### src/rtl/cpu_types_pkg.sv
// rtl/cpu_types_pkg.sv - shared word, RAM status and arbiter state types
package cpu_types_pkg;

    typedef logic [31:0] word_t;

    typedef enum logic [1:0] {
        FREE   = 2'd0,
        BUSY   = 2'd1,
        ACCESS = 2'd2,
        ERROR  = 2'd3
    } ramstate_t;

    // Owner of the single RAM port
    typedef enum logic [1:0] {
        IDLE   = 2'd0,
        IGRANT = 2'd1,
        DGRANT = 2'd2
    } arb_state_t;

endpackage

### src/rtl/mem_arbiter_if.sv
// rtl/mem_arbiter_if.sv - cache-side and RAM-side signals of the memory arbiter
interface mem_arbiter_if;
    import cpu_types_pkg::*;

    // icache channel
    logic      iREN;
    word_t     iaddr;
    logic      iwait;
    word_t     iload;
    // dcache channel
    logic      dREN;
    logic      dWEN;
    word_t     daddr;
    word_t     dstore;
    logic      dwait;
    word_t     dload;
    // RAM port
    logic      ramREN;
    logic      ramWEN;
    word_t     ramaddr;
    word_t     ramstore;
    word_t     ramload;
    ramstate_t ramstate;

    // Arbiter side
    modport slave (
        input  iREN, iaddr, dREN, dWEN, daddr, dstore, ramload, ramstate,
        output iwait, iload, dwait, dload, ramREN, ramWEN, ramaddr, ramstore
    );

    // Caches plus RAM side
    modport master (
        output iREN, iaddr, dREN, dWEN, daddr, dstore, ramload, ramstate,
        input  iwait, iload, dwait, dload, ramREN, ramWEN, ramaddr, ramstore
    );

endinterface

### src/rtl/mem_arbiter.sv
// rtl/mem_arbiter.sv - dcache-priority RAM port arbiter with icache starvation limit
module mem_arbiter
    import cpu_types_pkg::*;
#(
    parameter int STARVE_MAX = 4
) (
    input  logic          CLK,
    input  logic          nRST,
    mem_arbiter_if.slave  bus
);

    localparam int            CW   = $clog2(STARVE_MAX + 1);
    localparam logic [CW:0]   SMAX = (CW + 1)'(STARVE_MAX);

    arb_state_t      state_q, state_d;
    logic [CW-1:0]   scnt_q, scnt_d;
    logic [CW:0]     scnt_inc;
    logic            dreq;
    logic            acc;

    assign dreq     = bus.dREN | bus.dWEN;
    assign acc      = (bus.ramstate == ACCESS);
    assign scnt_inc = {1'b0, scnt_q} + 1'b1;

    // Read data is broadcast; only the wait flags say who may use it
    assign bus.iload = bus.ramload;
    assign bus.dload = bus.ramload;

    // Owner and starvation counter registers
    always_ff @(posedge CLK or negedge nRST) begin
        if (!nRST) begin
            state_q <= IDLE;
            scnt_q  <= '0;
        end else begin
            state_q <= state_d;
            scnt_q  <= scnt_d;
        end
    end

    // Next owner and count of dcache completions made while a fetch waits
    always_comb begin
        state_d = state_q;
        scnt_d  = scnt_q;
        case (state_q)
            IDLE: begin
                if (dreq && !(bus.iREN && ({1'b0, scnt_q} >= SMAX)))
                    state_d = DGRANT;
                else if (bus.iREN)
                    state_d = IGRANT;
            end
            DGRANT: begin
                if (!dreq) begin
                    state_d = bus.iREN ? IGRANT : IDLE;
                end else if (acc && bus.iREN) begin
                    // Hold the port across the dcache block until the fetch
                    // has waited out STARVE_MAX completions
                    if (scnt_inc >= SMAX) begin
                        scnt_d  = SMAX[CW-1:0];
                        state_d = IGRANT;
                    end else begin
                        scnt_d  = scnt_inc[CW-1:0];
                    end
                end
            end
            IGRANT: begin
                if (acc || !bus.iREN) begin
                    scnt_d = '0;
                    if (dreq)
                        state_d = DGRANT;
                    else if (bus.iREN)
                        state_d = IGRANT;
                    else
                        state_d = IDLE;
                end
            end
            default: state_d = IDLE;
        endcase
        if (!bus.iREN)
            scnt_d = '0;
    end

    // RAM strobes and cache wait flags follow the current owner
    always_comb begin
        bus.ramREN   = 1'b0;
        bus.ramWEN   = 1'b0;
        bus.ramaddr  = '0;
        bus.ramstore = '0;
        bus.iwait    = 1'b1;
        bus.dwait    = 1'b1;
        case (state_q)
            DGRANT: begin
                bus.ramWEN   = bus.dWEN;
                bus.ramREN   = bus.dREN & ~bus.dWEN;
                bus.ramaddr  = bus.daddr;
                bus.ramstore = bus.dstore;
                bus.dwait    = ~acc;
            end
            IGRANT: begin
                bus.ramREN   = bus.iREN;
                bus.ramaddr  = bus.iaddr;
                bus.iwait    = ~acc;
            end
            default: ;
        endcase
    end

endmodule

### src/flat_wrapper.sv
// flat-port wrapper written by rule: the top's interface ports become plain ports
module mem_arbiter_flat import cpu_types_pkg::*;
#(
    parameter int STARVE_MAX = 4
)
  (CLK, nRST, bus_iREN, bus_iaddr, bus_dREN, bus_dWEN, bus_daddr, bus_dstore, bus_ramload, bus_ramstate, bus_iwait, bus_iload, bus_dwait, bus_dload, bus_ramREN, bus_ramWEN, bus_ramaddr, bus_ramstore);
  mem_arbiter_if bus_i ();
  input  logic CLK;
  input  logic nRST;
  input wire logic [$bits(bus_i.iREN)-1:0] bus_iREN;
  input wire logic [$bits(bus_i.iaddr)-1:0] bus_iaddr;
  input wire logic [$bits(bus_i.dREN)-1:0] bus_dREN;
  input wire logic [$bits(bus_i.dWEN)-1:0] bus_dWEN;
  input wire logic [$bits(bus_i.daddr)-1:0] bus_daddr;
  input wire logic [$bits(bus_i.dstore)-1:0] bus_dstore;
  input wire logic [$bits(bus_i.ramload)-1:0] bus_ramload;
  input wire logic [$bits(bus_i.ramstate)-1:0] bus_ramstate;
  output wire logic [$bits(bus_i.iwait)-1:0] bus_iwait;
  output wire logic [$bits(bus_i.iload)-1:0] bus_iload;
  output wire logic [$bits(bus_i.dwait)-1:0] bus_dwait;
  output wire logic [$bits(bus_i.dload)-1:0] bus_dload;
  output wire logic [$bits(bus_i.ramREN)-1:0] bus_ramREN;
  output wire logic [$bits(bus_i.ramWEN)-1:0] bus_ramWEN;
  output wire logic [$bits(bus_i.ramaddr)-1:0] bus_ramaddr;
  output wire logic [$bits(bus_i.ramstore)-1:0] bus_ramstore;
  assign bus_i.iREN = bus_iREN;
  assign bus_i.iaddr = bus_iaddr;
  assign bus_i.dREN = bus_dREN;
  assign bus_i.dWEN = bus_dWEN;
  assign bus_i.daddr = bus_daddr;
  assign bus_i.dstore = bus_dstore;
  assign bus_i.ramload = bus_ramload;
  assign bus_i.ramstate = bus_ramstate;
  assign bus_iwait = bus_i.iwait;
  assign bus_iload = bus_i.iload;
  assign bus_dwait = bus_i.dwait;
  assign bus_dload = bus_i.dload;
  assign bus_ramREN = bus_i.ramREN;
  assign bus_ramWEN = bus_i.ramWEN;
  assign bus_ramaddr = bus_i.ramaddr;
  assign bus_ramstore = bus_i.ramstore;
  mem_arbiter #(.STARVE_MAX(STARVE_MAX)) u_core (.CLK(CLK), .nRST(nRST), .bus(bus_i));
endmodule
### config.mk
export PLATFORM = asap7
export DESIGN_NAME = mem_arbiter_flat
export DESIGN_NICKNAME = d
export VERILOG_FILES = /design/src/rtl/cpu_types_pkg.sv /design/src/rtl/mem_arbiter_if.sv /design/src/rtl/mem_arbiter.sv /design/src/flat_wrapper.sv
export SDC_FILE = /design/constraint.sdc
export NUM_CORES = 1
export LEC_CHECK = 0
export BUFFER_PORTS_ARGS = -buffer_cell BUFx2_ASAP7_75t_R
export CORE_MARGIN = 3
export CORE_UTILIZATION = 29
export CORNER = TC
export DETAILED_ROUTE_END_ITERATION = 12
export PLACE_DENSITY = 0.86
export RECOVER_POWER = 25
export SETUP_SLACK_MARGIN = 50.0
export SLEW_MARGIN = 20
export SYNTH_ARGS = -nofsm -noshare
export SYNTH_HDL_FRONTEND = slang
export SYNTH_SLANG_ARGS = --single-unit
### constraint.sdc
# times in ps, capacitances in fF
create_clock -name CLK -period 315 [get_ports CLK]
set_clock_uncertainty 20 [all_clocks]
set_input_delay 63 -clock CLK [delete_from_list [all_inputs] [get_ports CLK]]
set_output_delay 63 -clock CLK [all_outputs]
set_load 1 [all_outputs]
==> results of run 1 <==
## state kept, by name, indices dropped and copies added, names as in the netlist
name,cells
u_core.state_q,2
u_core.scnt_q,3
## synth_stat cells
library cell	count	area, sq um
NOR2x1	3	0.262
NOR2x2	1	0.146
OR4x2	1	0.117
AO32x1	1	0.117
INVx2	3	0.175
BUFx4f	1	0.117
OR4x1	1	0.102
AO22x1	32	4.20
BUFx3	1	0.0875
AND4x1	2	0.204
AND3x1	35	3.06
INVx1	5	0.219
AND2x2	2	0.175
OR3x2	1	0.102
BUFx6f	1	0.146
BUFx2	76	5.54
OA21x2	4	0.408
AO21x1	3	0.262
AO21x2	2	0.204
TIEHIx1	1	0.0437
OR3x1	3	0.262
OA211x2	2	0.233
NAND2x1	2	0.175
DFFASRHQNx1	5	1.90
AND5x1	1	0.117
AND4x2	1	0.117
OAI21x1	3	0.350
## power groups by stage
stage / logic (uW) / registers [uW] / clock network, uW
floorplan: 238 / 36.3 / 0
global placement: 359 / 36.2 / 0
detailed placement: 364 / 36.7 / 0
CTS: 509 / 33.4 / 20.8
global route: 543 / 34.2 / 21.4
finish: 516 / 33.7 / 20.6
## per-stage QoR
step	std cells	utilization [%]	hold WS [ps]
global route	374	52.7	14.9
CTS	372	52.1	14.7
detailed placement	346	45.3	39.7
finish	374	52.7	14.6
global placement	346	45.3	39.5
floorplan	197	-	21.8
## placed cells by master, fill, tap and decap left out, drive strengths merged
| cell | instances |
|---|---|
| OA211 | 2 |
| AO22 | 32 |
| AND3 | 35 |
| AO32 | 1 |
| NOR2 | 4 |
| INV | 8 |
| OAI21 | 3 |
| NAND2 | 2 |
| OR3 | 4 |
| TIEHI | 5 |
| AND2 | 7 |
| BUF | 195 |
| OR4 | 2 |
| AO21 | 5 |
| OA21 | 4 |
| DFFASRHQN | 5 |
| AND5 | 1 |
| AND4 | 3 |
## per-layer routing
metal  routed length, microns  up-vias
M7                          0        -
M5                        171       47
M2                        327     1094
M3                        392      246
M6                         15        0
M4                        272      149
M1                          -      875
## worst min path at each step
stage          slack (ps)                            to
2_1_floorplan          22  u_core.scnt_q[0]$_DFFE_PN0P_
3_3_place_gp           39  u_core.scnt_q[2]$_DFFE_PN0P_
3_5_place_dp           40  u_core.scnt_q[2]$_DFFE_PN0P_
4_1_cts                15  u_core.scnt_q[2]$_DFFE_PN0P_
5_1_grt                15  u_core.scnt_q[2]$_DFFE_PN0P_
6_report               15  u_core.scnt_q[2]$_DFFE_PN0P_
## layout make-up
type,instances,area (sq um)
flip-flops and latches,5,1.90
well taps,56,1.63
clock buffers,4,0.292
repair buffers,191,15.9
tie cells,5,0.219
multi-input cells,105,11.5
inverters,8,0.408
fillers,318,28.6
## kinds of logic after synthesis
group,Yosys count,synth area share [%]
buffers and inverters,87,33.4
AO/OA/AOI/OAI,47,30.7
AND/OR/NAND/NOR,53,25.7
other,1,0.232
flip-flops,5,10.1
## repair_timing
| action | in CTS | in global routing |
|---|---|---|
| gates resized for setup | 53 | 5 |
| gates cloned | 9 | 1 |
| endpoints found under the setup margin | 70 | 72 |
| endpoints found under the hold margin | 2 | 0 |
| hold buffers | 1 | 0 |
| pin swaps | 7 | 1 |
| setup buffers | 12 | 1 |
==> results.json, run 1 <==
{
  "rows": 28,
  "dieArea_sq_um": 198,
  "final-setup-viol-count": 0,
  "dp_hpwl_microns": 950,
  "start_util_pct": 31.2,
  "vias_per_cell": 6.45,
  "p_leak_uw": 0.0294,
  "n_antenna_cell": 0,
  "htree_levels": 1,
  "path_max_fanout": 33,
  "cts.clk_slew.worst_paths_ps": 13,
  "max_freq_ghz": 3.31,
  "placed_area_sq_um": 27.4,
  "fin_setup_tns_ps": 0,
  "synth.avg_cell_area_sq_um": 0.0976,
  "area_delta_synth_final_pct": 69.0,
  "cts.sinks": 5,
  "drive_gt1_share_pct": 68.2,
  "setup_slack_ps": 13.1,
  "worstSetupPathType": "reg2out",
  "die_w_microns": 14.1,
  "status": "completed",
  "hp-class": "in2async",
  "seq_area_frac_synth_pct": 10.1,
  "pre_cts_ws_ps": 20.8,
  "grt_busiest_layer": "M2",
  "m3_usage_pct": 9.95,
  "cts_tree": "done",
  "cap_violations": 0,
  "crit_buf_inv": 2,
  "reg2reg_depth": 8,
  "first_pass_iters": 2,
  "gp_congestion": 0.524,
  "syn_area_sq_um": 18.8,
  "slew_viol_final": 0,
  "path_delay_family": "flip-flops",
  "p_comb_share_pct": 90.5,
  "die_height_microns": 14.1,
  "synth.distinct_cells": 27,
  "wl_per_cell_microns": 3.15,
  "r2r-end": "u_core.state_q[1]$_DFFE_PN0P_",
  "clk_path_buf_depth": 2,
  "reg2reg_from": "u_core.state_q[0]$_DFFE_PN0P_",
  "critPathMaxStageDelay_ps": 65,
  "ant_nets": 0,
  "power_uw": 570,
  "crit_start": "u_core.state_q[1]$_DFFE_PN0P_",
  "layout_min_cycle_time_ps": 302,
  "critPathArrivalTime_ps": 219,
  "layout.nets": 454,
  "internal_power_uw": 338,
  "p_sw_uw": 232,
  "grtUsageTotal_pct": 6.56,
  "startpoint_type": "register",
  "endpoint_kind": "primary output",
  "port-buffer-count": 170,
  "p_clk_share_pct": 3.6,
  "grt_pass1_wl_microns": 1560,
  "swShare_pct": 40.7,
  "worst_pin_slew_ps": 56.3,
  "grt_pass1_vias": 2246,
  "m2_usage_pct": 10.7,
  "postLayoutCellArea_sq_um": 31.8,
  "relSlewSlack_pct": 82.4,
  "num_io_pins": 267,
  "p_seq_share_pct": 5.9,
  "rsz0062_at_grt": "yes",
  "use_m4_pct": 7.15,
  "route.final.wire_length_microns": 1180,
  "synth_seq_cells": 5,
  "overflow": 0,
  "period_share_pct": 95.8,
  "clkLatencyLatePin_ps": 36,
  "peakVddDrop_uv": 3790,
  "ys_warn_count": 1,
  "final-hold-violation-count": 0,
  "p_per_area_nw_per_um2": 17900,
  "r2r_setup_slack_ps": 40,
  "grt_max_degree": 34,
  "crit_slowest_cell": "DFFASRHQNx1",
  "cts_made_buffers": 3,
  "crit_chain": "INVx2, AND2x6, AO22x1, BUFx2",
  "drt_iter0_drc": 14,
  "cp-endpoint": "bus_ramaddr[0]",
  "coreArea_sq_um": 60.4,
  "cp.required_ps": 232,
  "crit_cells": 4,
  "synthCells": 193,
  "route.detailed.drc": 0,
  "vias": 2411,
  "cts_root_buf": "BUFx2"
}
(Power assumes the default switching activity.)
==> inputs of run 2 (changes only) <==
--- a/config.mk
+++ b/config.mk
@@ -7,10 +7,11 @@
 export LEC_CHECK = 0
 export BUFFER_PORTS_ARGS = -buffer_cell BUFx2_ASAP7_75t_R
 export CORE_MARGIN = 3
-export CORE_UTILIZATION = 29
+export CORE_UTILIZATION = 30
 export CORNER = TC
+export CTS_BUF_LIST = BUFx4_ASAP7_75t_R BUFx8_ASAP7_75t_R
 export DETAILED_ROUTE_END_ITERATION = 12
-export PLACE_DENSITY = 0.86
+export PLACE_DENSITY = 0.89
 export RECOVER_POWER = 25
 export SETUP_SLACK_MARGIN = 50.0
 export SLEW_MARGIN = 20
==> results.json, run 2 (synthesized netlist as in run 1, its figures left out) <==
{
  "gp_congestion": 0.544,
  "cts_tree": "done",
  "cts_root_buf": "BUFx4",
  "die_w_microns": 13.9,
  "coreArea_sq_um": 59.6,
  "dieArea_sq_um": 194,
  "status": "completed",
  "seqCellArea_sq_um": 1.90,
  "p_sw_uw": 228,
  "worstSetupPathType": "reg2out",
  "route.final.wire_length_microns": 1170,
  "fill_cells": 338,
  "period_share_pct": 97.8,
  "area_delta_synth_final_pct": 64.2,
  "grt_pass1_wl_microns": 1550,
  "htree_levels": 1,
  "startpoint_type": "register",
  "hp-class": "in2async",
  "final-setup-viol-count": 0,
  "rsz0062_at_grt": "yes",
  "overflow": 0,
  "port-buffer-count": 170,
  "p_leak_uw": 0.0280,
  "fin_setup_tns_ps": 0,
  "clkLatencyLatePin_ps": 45,
  "p_seq_share_pct": 6.1,
  "slew_viol_final": 0,
  "top_regs": "u_core.scnt_q: 3 flops, u_core.state_q: 2 flops",
  "cts.sinks": 5,
  "reg2reg_from": "u_core.state_q[1]$_DFFE_PN0P_",
  "p_comb_share_pct": 88.2,
  "m3_length_microns": 405,
  "multi_input_area_sq_um": 11.4,
  "n_antenna_cell": 0,
  "relSlewSlack_pct": 83.6,
  "r2r-end": "u_core.state_q[1]$_DFFE_PN0P_",
  "layout_min_cycle_time_ps": 308,
  "peakVddDrop_uv": 3330,
  "cap_violations": 0,
  "dr_wl_m4_microns": 201,
  "cts_made_buffers": 3,
  "first_pass_iters": 2,
  "routed.top_layer": "M6",
  "cp.required_ps": 232,
  "vias_per_cell": 6.65,
  "mostFrequentLayoutCell": "BUFx2",
  "worst_pin_slew_ps": 52.6,
  "wl_per_cell_microns": 3.16,
  "vias": 2454,
  "start_util_pct": 31.6,
  "swShare_pct": 42.0,
  "drt_iter0_drc": 61,
  "p_clk_share_pct": 5.7,
  "p_per_area_nw_per_um2": 17500,
  "r2r_setup_slack_ps": 48,
  "dp_hpwl_microns": 965,
  "path_max_fanout": 5,
  "grt_pass1_vias": 2263,
  "top_register": "u_core.scnt_q",
  "m2Wirelength_microns": 344,
  "drive_gt1_share_pct": 67.7,
  "clk_path_buf_depth": 2,
  "reg2reg_depth": 6,
  "internal_power_uw": 315,
  "die_height_microns": 13.9,
  "max_freq_ghz": 3.25,
  "cts.clk_slew.worst_paths_ps": 12,
  "largest_reg_flops": 3,
  "final_cell_mix": "151 x BUFx2, 35 x AND3x1, 32 x AO22x1",
  "layout.nets": 449,
  "endpoint_kind": "primary output",
  "num_io_pins": 267,
  "grt_max_degree": 20,
  "grtUsageTotal_pct": 6.66,
  "rows": 28,
  "critPathArrivalTime_ps": 225,
  "power_uw": 543,
  "route.detailed.drc": 0,
  "ant_nets": 0,
  "final-hold-violation-count": 0
}
[run 2: changes by cell type in the layout (fill, tap and decap cells not counted), sizes merged]
cell	change
AND2	-1
BUF	-4
[run 2: routing by layer]
layer  GRT usage [%]  vias up
M2              11.3     1129
M6             0.875        0
M1                 -      864
M7                 0        -
M4              5.04      187
M3              10.4      245
M5              6.34       29
[run 2: what timing repair did]
item	CTS	global route
hold endpoints to repair	5	0
setup buffers	7	3
setup endpoints to repair	72	71
pin swaps	2	1
resized for setup	42	5
hold buffers	1	0
gates cloned	7	0
[run 2: how the worst max path moves through the flow]
stage / from / endpoint / slack [ps]
final: u_core.state_q[1]$_DFFE_PN0P_ / bus_ramREN / 7
after global routing: u_core.state_q[1]$_DFFE_PN0P_ / bus_ramREN / 0.5
after CTS: u_core.state_q[1]$_DFFE_PN0P_ / bus_ramREN / 6
after detailed placement: u_core.state_q[1]$_DFFE_PN0P_ / bus_ramREN / 22
after global placement: u_core.state_q[1]$_DFFE_PN0P_ / bus_ramREN / 23
after floorplan: u_core.state_q[1]$_DFFE_PN0P_ / bus_ramstore[10] / 62
[run 2: final cells by class]
class / count / share of cell area, %
clock buffer: 4 / 1.32
sequential: 5 / 6.13
inverter: 8 / 1.46
tie: 5 / 0.707
multi-input combinational: 104 / 36.8
timing repair buffer: 187 / 48.3
tap: 56 / 5.28
[run 2: worst max-delay path, cell delays in order, from the launching register on]
cell	delay, ps
DFFASRHQNx1	64
INVx2	26
BUFx12f	23
AND4x2	31
AO21x1	16
BUFx3	18
[run 2: per-stage QoR]
step | cell area (sq um) | std cells | utilization (%) | hold WS (ps) | worst slack (ps)
6_report | 30.9 | 369 | 51.9 | 5.76 | 7.06
5_1_grt | 30.9 | 369 | 51.9 | 6.49 | 0.474
3_5_place_dp | 27.4 | 347 | 46.0 | 39.6 | 22.2
4_1_cts | 30.5 | 366 | 51.1 | 5.50 | 6.17
3_3_place_gp | 27.4 | 347 | 46.0 | 39.2 | 23.2
2_1_floorplan | 19.0 | 197 | - | 21.8 | 62.0
[run 2: power by group through the flow]
| stage | sequential, uW | combinational, uW | clock, uW |
|---|---|---|---|
| after floorplan | 36.3 | 238 | 0 |
| after global placement | 34.3 | 364 | 0 |
| after detailed placement | 34.6 | 368 | 0 |
| after CTS | 33.2 | 469 | 31.6 |
| after global routing | 33.7 | 503 | 32.4 |
| final | 33.2 | 478 | 31.0 |
==> inputs of run 3 (changes only) <==
--- a/config.mk
+++ b/config.mk
@@ -11,7 +11,7 @@
 export CORNER = TC
 export CTS_BUF_LIST = BUFx4_ASAP7_75t_R BUFx8_ASAP7_75t_R
 export DETAILED_ROUTE_END_ITERATION = 12
-export PLACE_DENSITY = 0.89
+export PLACE_DENSITY = 0.9
 export RECOVER_POWER = 25
 export SETUP_SLACK_MARGIN = 50.0
 export SLEW_MARGIN = 20
==> results.json, run 3 (synthesized netlist as in run 1, its figures left out) <==
{
  "status": "completed",
  "post-route-util_pct": 53.6,
  "htree_levels": 1,
  "hp-class": "in2async",
  "route.final.wire_length_microns": 1170,
  "m3_length_microns": 376,
  "max_freq_ghz": 3.22,
  "cap_violations": 0,
  "p_leak_uw": 0.0303,
  "peakVddDrop_uv": 3890,
  "swShare_pct": 39.4,
  "p_clk_share_pct": 5.2,
  "clkLatencyLatePin_ps": 45,
  "layout.nets": 452,
  "grt_pass1_wl_microns": 1540,
  "cts_root_buf": "BUFx4",
  "final-hold-violation-count": 0,
  "clk_path_buf_depth": 2,
  "grt_pass1_vias": 2245,
  "route.detailed.drc": 0,
  "drive_gt1_share_pct": 68.0,
  "dp_hpwl_microns": 992,
  "slew_viol_final": 0,
  "m2Wirelength_microns": 349,
  "grt_max_degree": 34,
  "wl_per_cell_microns": 3.14,
  "fin_setup_tns_ps": 0,
  "grtUsageTotal_pct": 6.63,
  "cp.required_ps": 232,
  "worst_pin_slew_ps": 53.0,
  "drt_iter0_drc": 25,
  "die_height_microns": 13.9,
  "routed.top_layer": "M6",
  "p_comb_share_pct": 88.6,
  "area_delta_synth_final_pct": 69.6,
  "p_sw_uw": 228,
  "ant_nets": 0,
  "largest_reg_flops": 3,
  "dieArea_sq_um": 194,
  "mostFrequentLayoutCell": "BUFx2",
  "rows": 28,
  "vias_per_cell": 6.57,
  "critPathArrivalTime_ps": 228,
  "cts_tree": "done",
  "period_share_pct": 98.6,
  "vias": 2445,
  "coreArea_sq_um": 59.6,
  "n_antenna_cell": 0,
  "worstSetupPathType": "reg2out",
  "relSlewSlack_pct": 83.4,
  "num_io_pins": 267,
  "cts.sinks": 5,
  "die_w_microns": 13.9,
  "overflow": 0,
  "startpoint_type": "register",
  "gp_congestion": 0.511,
  "cts_made_buffers": 3,
  "final-setup-viol-count": 0,
  "start_util_pct": 31.6,
  "final_cell_mix": "123 x BUFx2, 54 x BUFx3, 35 x AND3x1",
  "internal_power_uw": 351,
  "rsz0062_at_grt": "yes",
  "layout_min_cycle_time_ps": 311,
  "top_register": "u_core.scnt_q",
  "first_pass_iters": 3,
  "p_seq_share_pct": 6.2,
  "port-buffer-count": 170,
  "cts.clk_slew.worst_paths_ps": 11,
  "dr_wl_m4_microns": 281,
  "p_per_area_nw_per_um2": 18100,
  "path_max_fanout": 21,
  "top_regs": "u_core.scnt_q: 3 flops, u_core.state_q: 2 flops",
  "endpoint_kind": "primary output"
}
==> run 3: cell types whose count changed in the layout (fill, tap and decap cells not counted), sizes merged <==
cell	before	now
AND2	6	3
BUF	191	197
==> run 3: worst max-delay path, cell delays in order (launching register included) <==
cell and delay, ps:
DFFASRHQNx1 74, BUFx6f 35, AND4x2 36, AO21x1 16, BUFx2 19
==> run 3: timing repair <==
item                       4_1_cts  5_1_grt
setup endpoints to repair       73       72
hold endpoints to repair         5        0
setup buffers                   10        3
cloned                           6        1
gates resized for setup         51       37
hold buffers                     1        0
pin swaps                        6        4
==> run 3: cell type report <==
cell class	count	area, sq um
flip-flops and latches	5	1.90
repair buffers	193	16.5
tie cells	5	0.219
fillers	320	27.7
multi-input cells	101	10.9
well taps	56	1.63
clock buffers	4	0.408
inverters	8	0.394
==> run 3: path summary, 6_finish.rpt <==
check,startpoint,to,slack [ps],cells after the start
setup / recovery,u_core.state_q[0]$_DFFE_PN0P_,bus_ramREN,4,4
hold / removal,nRST,u_core.scnt_q[1]$_DFFE_PN0P_,7,2
setup reg to reg,u_core.state_q[0]$_DFFE_PN0P_,u_core.scnt_q[0]$_DFFE_PN0P_,33,7
hold reg to reg,u_core.scnt_q[1]$_DFFE_PN0P_,u_core.scnt_q[1]$_DFFE_PN0P_,59,2
max in group asynchronous,nRST,u_core.scnt_q[0]$_DFFE_PN0P_,254,2
min in group CLK,bus_dWEN,u_core.state_q[1]$_DFFE_PN0P_,42,4
==> run 3: power groups by stage <==
| stage | clock network, uW | registers (uW) | logic (uW) |
|---|---|---|---|
| floorplan | 0 | 36.3 | 238 |
| CTS | 30.8 | 35.7 | 474 |
| detailed placement | 0 | 37.3 | 366 |
| global placement | 0 | 36.9 | 360 |
| finish | 30.3 | 35.7 | 513 |
| global route | 31.7 | 36.5 | 538 |
==> run 3: metal layers <==
layer / vias up / global-route usage [%]
M1: 867 / -
M4: 152 / 7.39
M7: - / 0
M5: 32 / 5.18
M2: 1139 / 11.4
M3: 255 / 9.34
M6: 0 / 0.594
==> run 3: per-stage QoR <==
step / hold slack (ps) / cell area (sq um) / power [uW] / cells / setup slack (ps)
final: 7.17 / 31.9 / 579 / 372 / 4.27
after global routing: 8.46 / 31.9 / 606 / 372 / -1.54
after CTS: 7.60 / 30.8 / 541 / 368 / 4.56
after detailed placement: 39.7 / 27.4 / 403 / 347 / 4.81
after global placement: 39.7 / 27.4 / 397 / 347 / 9.42
after floorplan: 21.8 / 19.0 / 274 / 197 / 62.0
